$ cat config.mk
export PLATFORM = ihp-sg13g2
export DESIGN_NAME = dense_layer_sequencer
export DESIGN_NICKNAME = d
export VERILOG_FILES = /design/src/rtl/dense_layer_sequencer.sv
export SDC_FILE = /design/constraint.sdc
export NUM_CORES = 1
export LEC_CHECK = 0
export BUFFER_PORTS_ARGS = -buffer_cell sg13g2_buf_4
export CAP_MARGIN = 20
export CORE_ASPECT_RATIO = 0.8
export CORE_MARGIN = 22
export CORE_UTILIZATION = 58
export DETAILED_ROUTE_END_ITERATION = 10
export GPL_TIMING_DRIVEN = 0
export PLACE_DENSITY = 0.84
export REMOVE_ABC_BUFFERS = 1
export SYNTH_ARGS = -nofsm -noshare
export SYNTH_HDL_FRONTEND = slang
export SYNTH_SLANG_ARGS = --single-unit
export TNS_END_PERCENT = 5
$ cat constraint.sdc
create_clock -name clk -period 2.3 [get_ports clk]
set_clock_uncertainty 0.2 [all_clocks]
set_input_delay 0.46 -clock clk [delete_from_list [all_inputs] [get_ports clk]]
set_output_delay 0.46 -clock clk [all_outputs]
set_load 0.005 [all_outputs]
$ cat src/rtl/dense_layer_sequencer.sv
// Walks a descriptor table in SDRAM and drives the dense accelerator's register port
// once per layer: fetch five words, program five registers, start, poll until idle.
module dense_layer_sequencer #(
    parameter int DESC_STRIDE = 8,
    parameter int CNT_W       = 8
) (
    input  logic             clk,
    input  logic             reset,
    input  logic [1:0]       slave_address,
    input  logic             slave_read,
    output logic [31:0]      slave_readdata,
    input  logic             slave_write,
    input  logic [31:0]      slave_writedata,
    output logic             slave_waitrequest,
    output logic [31:0]      desc_address,
    output logic             desc_read,
    input  logic [31:0]      desc_readdata,
    input  logic             desc_waitrequest,
    output logic [2:0]       acc_address,
    output logic             acc_read,
    output logic             acc_write,
    output logic [31:0]      acc_writedata,
    input  logic [31:0]      acc_readdata,
    input  logic             acc_waitrequest,
    output logic             irq
);
    // Handshake: a master transfer completes on the rising edge where its strobe is high
    // and the matching waitrequest is low; strobe, address and data hold until then.

    typedef enum logic [2:0] {
        S_IDLE, S_FETCH, S_PROG, S_START, S_POLL, S_NEXT
    } state_t;

    localparam logic [31:0] STRIDE_BYTES = 32'(DESC_STRIDE * 4);

    state_t           state;
    logic [31:0]      desc_base;
    logic [CNT_W-1:0] num_layers;
    logic [CNT_W-1:0] layer_idx;
    logic             irq_en;
    logic             done;
    logic [2:0]       w_idx;
    logic [31:0]      words [0:4];

    logic             busy;
    logic             start_req;
    logic [CNT_W-1:0] next_idx;
    logic             unused_ok;

    assign busy              = (state != S_IDLE);
    assign start_req         = slave_write && (slave_address == 2'd0) && slave_writedata[0];
    assign next_idx          = layer_idx + CNT_W'(1);
    assign slave_waitrequest = 1'b0;
    assign irq               = done & irq_en;
    assign unused_ok         = ^{slave_read, acc_readdata};

    always_comb begin
        slave_readdata = '0;
        case (slave_address)
            2'd0: slave_readdata[1] = irq_en;
            2'd1: slave_readdata = desc_base;
            2'd2: slave_readdata[CNT_W-1:0] = num_layers;
            default: begin
                slave_readdata[16 +: CNT_W] = layer_idx;
                slave_readdata[1]           = done;
                slave_readdata[0]           = busy;
            end
        endcase
    end

    always_ff @(posedge clk or negedge reset) begin
        if (!reset) begin
            state         <= S_IDLE;
            desc_base     <= '0;
            num_layers    <= '0;
            layer_idx     <= '0;
            irq_en        <= 1'b0;
            done          <= 1'b0;
            w_idx         <= '0;
            desc_address  <= '0;
            desc_read     <= 1'b0;
            acc_address   <= '0;
            acc_read      <= 1'b0;
            acc_write     <= 1'b0;
            acc_writedata <= '0;
            for (int i = 0; i < 5; i++) words[i] <= '0;
        end else begin
            if (slave_write) begin
                case (slave_address)
                    2'd0: irq_en <= slave_writedata[1];
                    2'd1: if (!busy) desc_base <= slave_writedata;
                    2'd2: if (!busy) num_layers <= slave_writedata[CNT_W-1:0];
                    default: ;
                endcase
            end

            case (state)
                S_IDLE: begin
                    if (start_req) begin
                        layer_idx <= '0;
                        w_idx     <= '0;
                        done      <= (num_layers == '0);
                        if (num_layers != '0) begin
                            state        <= S_FETCH;
                            desc_read    <= 1'b1;
                            desc_address <= desc_base;
                        end
                    end
                end
                S_FETCH: begin
                    if (!desc_waitrequest) begin
                        words[w_idx] <= desc_readdata;
                        if (w_idx == 3'd4) begin
                            state         <= S_PROG;
                            desc_read     <= 1'b0;
                            desc_address  <= '0;
                            acc_write     <= 1'b1;
                            acc_address   <= 3'd1;
                            acc_writedata <= words[0];
                        end else begin
                            w_idx        <= w_idx + 3'd1;
                            desc_address <= desc_address + 32'd4;
                        end
                    end
                end
                S_PROG: begin
                    // Register k carries descriptor word k-1; words[acc_address] is the next one.
                    if (!acc_waitrequest) begin
                        if (acc_address == 3'd5) begin
                            state         <= S_START;
                            acc_address   <= 3'd0;
                            acc_writedata <= 32'd1;
                        end else begin
                            acc_address   <= acc_address + 3'd1;
                            acc_writedata <= words[acc_address];
                        end
                    end
                end
                S_START: begin
                    if (!acc_waitrequest) begin
                        state         <= S_POLL;
                        acc_write     <= 1'b0;
                        acc_writedata <= '0;
                        acc_read      <= 1'b1;
                        acc_address   <= 3'd5;
                    end
                end
                S_POLL: begin
                    if (!acc_waitrequest) begin
                        state       <= S_NEXT;
                        acc_read    <= 1'b0;
                        acc_address <= '0;
                    end
                end
                S_NEXT: begin
                    layer_idx <= next_idx;
                    if (next_idx == num_layers) begin
                        state <= S_IDLE;
                        done  <= 1'b1;
                    end else begin
                        state        <= S_FETCH;
                        w_idx        <= '0;
                        desc_read    <= 1'b1;
                        desc_address <= desc_base + 32'(next_idx) * STRIDE_BYTES;
                    end
                end
                default: state <= S_IDLE;
            endcase
        end
    end

endmodule

==> impl_metrics.ini, run 1 <==
[drt]
detail_route.vias_per_cell = 7.096
drt-wirelength-per-cell_um = 36.44
detail_route.iter0.violations = 961
drt_pass1_iterations = 7
postRouteWirelength_mm = 62.31
route.antenna.remaining_nets = 0
via_count = 12130
drc = 0

[timing]
rsz_0062_raised_after_global_routing = true
slew_violations = 0
final.period_utilization_pct = 99.48
final_hold_viol_count = 0
worst_slack_ns = 0.01185
hold_ws_ns = 0.1034
max_freq_ghz = 0.4370
setup_viol = 0
layout_min_cycle_time_ns = 2.288
timing_worst_slew_pin_value_ns = 0.5529
worst_slew_margin_rel_pct = 77.95
drv_fanout = 0

[worst_setup_path]
crit_path_start_kind = flop
worst-endpoint-required_ns = 2.27
critPathMaxFanout = 7
cp-end-kind = flop
critical_path_class = flop to flop
crit_arrival_ns = 2.26

[clocking]
hold_fix_buffers_at_cts = 0
cts_sinks = 286
worst_skew_pair.late_latency_ns = 0.31
clkTransAtPathRegs_ns = 0.02
clock_tree.root_cell = sg13g2_buf_8
cts_buffers = 45
ctsLongestPathBuffers = 3
number_of_levels_the_h_tree_was_split_into = 3
clock_tree_from_tritoncts = built

[synth]
ys_dominant_reg_cell = sg13g2_dfrbpq_1
synth_seq_cells = 286
netlist-cell-type-count = 34
post_synth.cell_area_avg_sq_um = 19.11
post_synth_instance_area_sq_um = 26640
synth_warnings = 1
synth_cells = 1394
synth.yosys.seq_area_share_pct = 52.60

[layout]
area_growth_synth_to_finish_pct = 20.96
post_route_cells_drive_above_1_share_pct = 19.36
antenna_diode_count = 0
num-nets-final = 1811
final.fill_count = 1891
mostFrequentLayoutCell = sg13g2_dfrbpq_1
layout.cells.most_common_list = 281 x sg13g2_dfrbpq_1, 249 x sg13g2_mux2_1, 194 x sg13g2_buf_4, 146 x sg13g2_buf_1, 111 x sg13g2_nor2_1

[floorplanning]
design.die.area_sq_um = 66840
fp.coreArea_sq_um = 45270
floorplan.initialDensity_pct = 58.85
chipWidth_um = 283.6
die_h_um = 235.7
num_rows = 50
io-pin-count = 208
n_tap_cell = 0

[pwr]
ir_worst_vdd_mv = 13.08
power_per_cell_area_nw_per_um2 = 660.2
static_leakage_nw = 1094

[placement]
gp_congestion = 0.5476
place_worst_setup_slack_ns = -0.8842
hpwl_mm = 46.00
numPortBuffers = 173

[run_status]
result_of_the_run = finished, final reports clean

[global_route]
grt_usage_pct = 11.82
global_route.usage.metal3_pct = 19.22
grt.metal4_usage_pct = 0.1374
antenna_found_initial = 0
gr-usage-metal2_pct = 29.01
gr-max-usage-layer = Metal2
grt_first_pass_wirelength_mm = 92.02
overflow = 0
grt_pass1_vias = 12060
grt_max_degree = 9

[job]
maxCapViolCount = 0

[hold_path]
min-delay-path-class = flop to flop
==> synthesized netlist by cell type, types with 2 or more instances <==
master / count / area, sq um
sg13g2_dfrbpq_1: 286 / 14010
sg13g2_mux2_1: 249 / 4518
sg13g2_nor2_1: 116 / 841.9
sg13g2_buf_1: 109 / 791.1
sg13g2_o21ai_1: 96 / 870.9
sg13g2_a22oi_1: 74 / 802.8
sg13g2_nand2_1: 59 / 428.2
sg13g2_a21oi_1: 58 / 526.2
sg13g2_and2_1: 45 / 408.2
sg13g2_a221oi_1: 44 / 638.7
sg13g2_inv_1: 42 / 228.6
sg13g2_nand3_1: 33 / 299.4
sg13g2_xnor2_1: 25 / 362.9
sg13g2_a21o_1: 21 / 266.7
sg13g2_nor3_1: 20 / 181.4
sg13g2_buf_2: 18 / 163.3
sg13g2_xor2_1: 14 / 203.2
sg13g2_or2_1: 12 / 108.9
sg13g2_nand2b_1: 11 / 99.79
sg13g2_and3_1: 10 / 127.0
sg13g2_nor2b_1: 10 / 90.72
sg13g2_and4_1: 9 / 130.6
sg13g2_nand4_1: 9 / 97.98
sg13g2_nor4_1: 6 / 65.32
sg13g2_buf_8: 4 / 94.35
sg13g2_nand3b_1: 4 / 50.80
sg13g2_a21oi_2: 2 / 29.03
sg13g2_buf_16: 2 / 90.72
==> where the power goes <==
part | switching [mW] | internal (mW) | total [mW]
logic | 2.93 | 3.17 | 6.11
clock network | 1.48 | 2.81 | 4.29
registers | 1.14 | 9.74 | 10.9
total | 5.55 | 15.7 | 21.3
==> final timing paths <==
check / from / endpoint / slack [ns] / depth (start not counted)
worst max-delay path: layer_idx[0] / desc_address[29] / 0.01 / 13
worst min-delay path: acc_writedata[28] / acc_writedata[28] / 0.10 / 2
worst max register to register: layer_idx[0] / desc_address[29] / 0.01 / 13
worst min register to register: acc_writedata[28] / acc_writedata[28] / 0.10 / 2
max in group asynchronous: reset / desc_base[13] / 0.59 / 5
min in group asynchronous: reset / layer_idx[4] / 0.60 / 3
==> critical path, stage by stage (launching register included) <==
cell and delay, ns:
sg13g2_dfrbpq_2 0.19, sg13g2_buf_8 0.08, sg13g2_buf_16 0.07, sg13g2_and4_2 0.22, sg13g2_and3_2 0.20, sg13g2_xnor2_1 0.08
sg13g2_a221oi_1 0.26, sg13g2_o21ai_1 0.12, sg13g2_buf_2 0.13, sg13g2_a21oi_2 0.13, sg13g2_buf_8 0.12, sg13g2_nand4_1 0.13
sg13g2_xor2_1 0.13, sg13g2_o21ai_1 0.10
==> state kept, by name, indices dropped and copies added (netlist names) <==
register,cells
num_layers,8
done,1
acc_write,1
layer_idx,8
words,160
desc_address,32
acc_address,3
desc_read,1
irq_en,1
desc_base,32
acc_writedata,32
acc_read,1
state,3
w_idx,3
==> cell families (layout without fill, tap and decap cells) <==
logic type             Yosys count  in the layout  share of synthesized area, %
AND/OR/NAND/NOR                347            347                         11.18
multiplexers                   250            250                         17.10
XOR/XNOR                        39             39                         2.125
AO/OA/AOI/OAI                  295            295                         11.77
other                            1              1                       0.02725
flip-flops                     286            286                         52.60
buffers and inverters          176            492                         5.191
==> timing repair <==
action                                  in CTS  in global routing
setup buffers                                8                 36
endpoints found under the setup margin     256                138
pin swaps                                    8                 16
resized for setup                           87                 57
==> area by class of cell <==
cell class                      count  area [sq um]  share of cell area, %
Sequential cell                   286         14020                  43.51
Clock inverter                      1         7.258                0.02252
Clock buffer                       49          2027                  6.290
Inverter                           42         232.2                 0.7208
Timing Repair Buffer              400          4638                  14.39
Multi-Input combinational cell    931         11290                  35.04
Tie cell                            1         7.258                0.02252
==> per-layer routing <==
metal,share of wire (%),routed length (um)
Metal2,50,31440
Metal3,45,28310
Metal4,4.0,2488
Metal5,0.10,62
==> metrics by stage <==
step	instances	power (mW)	utilization, %	TNS (ns)	instance area [sq um]
CTS	1676	20.94	69.97	-0.9777	31670
global route	1710	22.14	71.18	-0.3580	32220
floorplan	1260	13.91	-	-98.18	25490
global placement	1433	16.10	61.84	-516.07	28000
finish	1710	21.27	71.18	0	32220
detailed placement	1622	16.46	64.87	-113.97	29370
Note: power is estimated with default switching activity, not from simulation.
==> run 2, diff against run 1 <==
--- a/config.mk
+++ b/config.mk
@@ -9,10 +9,10 @@
 export CAP_MARGIN = 20
 export CORE_ASPECT_RATIO = 0.8
 export CORE_MARGIN = 22
-export CORE_UTILIZATION = 58
+export CORE_UTILIZATION = 52
 export DETAILED_ROUTE_END_ITERATION = 10
 export GPL_TIMING_DRIVEN = 0
-export PLACE_DENSITY = 0.84
+export PLACE_DENSITY = 0.8
 export REMOVE_ABC_BUFFERS = 1
 export SYNTH_ARGS = -nofsm -noshare
 export SYNTH_HDL_FRONTEND = slang
==> constraint.sdc (replaced) <==
create_clock -name clk -period 2.07 [get_ports clk]
set_clock_uncertainty 0.2 [all_clocks]
set_input_delay 0.414 -clock clk [delete_from_list [all_inputs] [get_ports clk]]
set_output_delay 0.414 -clock clk [all_outputs]
set_load 0.005 [all_outputs]
==> impl_metrics.ini, run 2 (synthesis gave the netlist of run 1 again) <==
[layout]
antenna_diode_count = 0
top_register = words
design_area_sq_um = 32460
mostFrequentLayoutCell = sg13g2_dfrbpq_1
max_ffs_per_register = 160
post_route_cells_drive_above_1_share_pct = 20.29
finalCoreUtilization_pct = 64.06
area_growth_synth_to_finish_pct = 21.86
fin_cells = 1715
num-nets-final = 1816
layout.cells.most_common_list = 277 x sg13g2_dfrbpq_1, 249 x sg13g2_mux2_1, 210 x sg13g2_buf_4, 141 x sg13g2_buf_1, 112 x sg13g2_nor2_1

[worst_setup_path]
worst-endpoint-required_ns = 2.04
crit_path_start_kind = flop
cp-end-kind = flop
crit_arrival_ns = 2.16
r2r_slack_ns = -0.12
critical_path_class = flop to flop
critPathMaxFanout = 7

[drt]
metal4RoutedLength_mm = 3.098
metal3WireLength_mm = 28.84
via_count = 12090
drt_pass1_iterations = 5
route.antenna.remaining_nets = 0
detail_route.iter0.violations = 732
route.layer.metal2.wl_mm = 31.63
drt-wirelength-per-cell_um = 37.15
postRouteWirelength_mm = 63.72
drc = 0
detail_route.vias_per_cell = 7.050

[timing]
rsz_0062_raised_after_global_routing = true
worst_slew_margin_rel_pct = 79.06
final_hold_viol_count = 0
drv_fanout = 0
max_freq_ghz = 0.4575
worst_slack_ns = -0.1158
timing_worst_slew_pin_value_ns = 0.5251
final.period_utilization_pct = 105.6
hold_ws_ns = 0.09885
layout_min_cycle_time_ns = 2.186
setup_viol = 28
slew_violations = 0

[floorplanning]
die_h_um = 246.4
n_tap_cell = 0
fp.coreArea_sq_um = 50680
design.die.area_sq_um = 73210
chipWidth_um = 297.1
floorplan.initialDensity_pct = 52.57
io-pin-count = 208
num_rows = 53

[clocking]
clock_tree_from_tritoncts = built
number_of_levels_the_h_tree_was_split_into = 3
ctsLongestPathBuffers = 3
cts_sinks = 286
cts_buffers = 45
worst_skew_pair.late_latency_ns = 0.30
clock_tree.root_cell = sg13g2_buf_8
clkTransAtPathRegs_ns = 0.03
hold_fix_buffers_at_cts = 0

[run_status]
result_of_the_run = finished, violations left
failing_checks = negative setup slack

[global_route]
gr-max-usage-layer = Metal2
grt.metal4_usage_pct = 0.4107
global_route.usage.metal3_pct = 18.11
gr-usage-metal2_pct = 26.94
grt_usage_pct = 11.13
grt_first_pass_wirelength_mm = 95.00
grt_max_degree = 9
grt_pass1_vias = 12390
antenna_found_initial = 0
overflow = 0

[placement]
numPortBuffers = 173
gp_congestion = 0.5218
hpwl_mm = 47.45
place_area_sq_um = 29340
numPlacedInstances = 1618

[pwr]
static_leakage_nw = 1416
ir_worst_vdd_mv = 7.104
power_per_cell_area_nw_per_um2 = 731.9

[job]
maxCapViolCount = 0

[hold_path]
min-delay-path-class = input pin to flop
==> run 2: cell count changes in the layout (fill, tap and decap cells not counted), moves of 4 or more <==
| cell | previous run | this run |
|---|---|---|
| sg13g2_buf_1 | 146 | 141 |
| sg13g2_buf_2 | 48 | 34 |
| sg13g2_buf_4 | 194 | 210 |
| sg13g2_buf_8 | 19 | 29 |
| sg13g2_dfrbpq_1 | 281 | 277 |
| sg13g2_dfrbpq_2 | 5 | 9 |
==> run 2: worst max-delay path, cell delays in order, from the launching register on <==
cell and delay, ns:
sg13g2_dfrbpq_2 0.20, sg13g2_buf_8 0.09, sg13g2_and3_2 0.12, sg13g2_nor4_2 0.21, sg13g2_a221oi_1 0.14, sg13g2_a221oi_1 0.18
sg13g2_buf_2 0.12, sg13g2_o21ai_1 0.07, sg13g2_buf_2 0.12, sg13g2_a21oi_2 0.11, sg13g2_buf_8 0.11, sg13g2_nand4_1 0.15
sg13g2_xor2_1 0.14, sg13g2_o21ai_1 0.10
==> run 2: metal layers <==
metal | vias up | part of all wire, %
Metal1 | 5826 | -
Metal2 | 5787 | 50
Metal3 | 455 | 45
Metal4 | 23 | 4.9
Metal5 | - | 0.24
==> run 2: where the power goes <==
| group | switching, mW | internal, mW | total (mW) |
|---|---|---|---|
| logic | 3.28 | 3.61 | 6.89 |
| clock network | 1.65 | 3.12 | 4.77 |
| registers | 1.27 | 10.8 | 12.1 |
==> run 2: path summary, 6_finish.rpt <==
| path | to | startpoint | cells past startpoint |
|---|---|---|---|
| min | desc_base[21] | slave_writedata[21] | 2 |
| max in group asynchronous | words[151] | reset | 5 |
| min in group asynchronous | state[2] | reset | 2 |
| min reg2reg | acc_writedata[6] | acc_writedata[6] | 2 |
| max reg2reg | desc_address[18] | layer_idx[2] | 13 |
| max | desc_address[18] | layer_idx[2] | 13 |
==> run 2: what timing repair did <==
action                     CTS  global route
setup endpoints to repair  249           183
setup buffers               35            19
pin swaps                   19            18
gates resized for setup    142            43
==> run 2: final cells by class <==
cell class / instances / area, sq um
multi-input combinational: 931 / 11310
tie: 1 / 7.258
timing repair buffer: 405 / 4852
sequential: 286 / 14030
clock inverter: 1 / 7.258
fill: 2329 / 18210
inverter: 42 / 235.9
clock buffer: 49 / 2027
==> run 2: metrics by stage <==
stage / total power, mW / TNS, ns / setup WS [ns]
final: 23.76 / -1.788 / -0.1158
after global routing: 24.76 / -4.215 / -0.2187
after detailed placement: 18.34 / -133.31 / -1.159
after global placement: 17.93 / -644.33 / -2.957
after floorplan: 15.46 / -145.55 / -0.9440
after CTS: 23.51 / -0.3670 / -0.05587
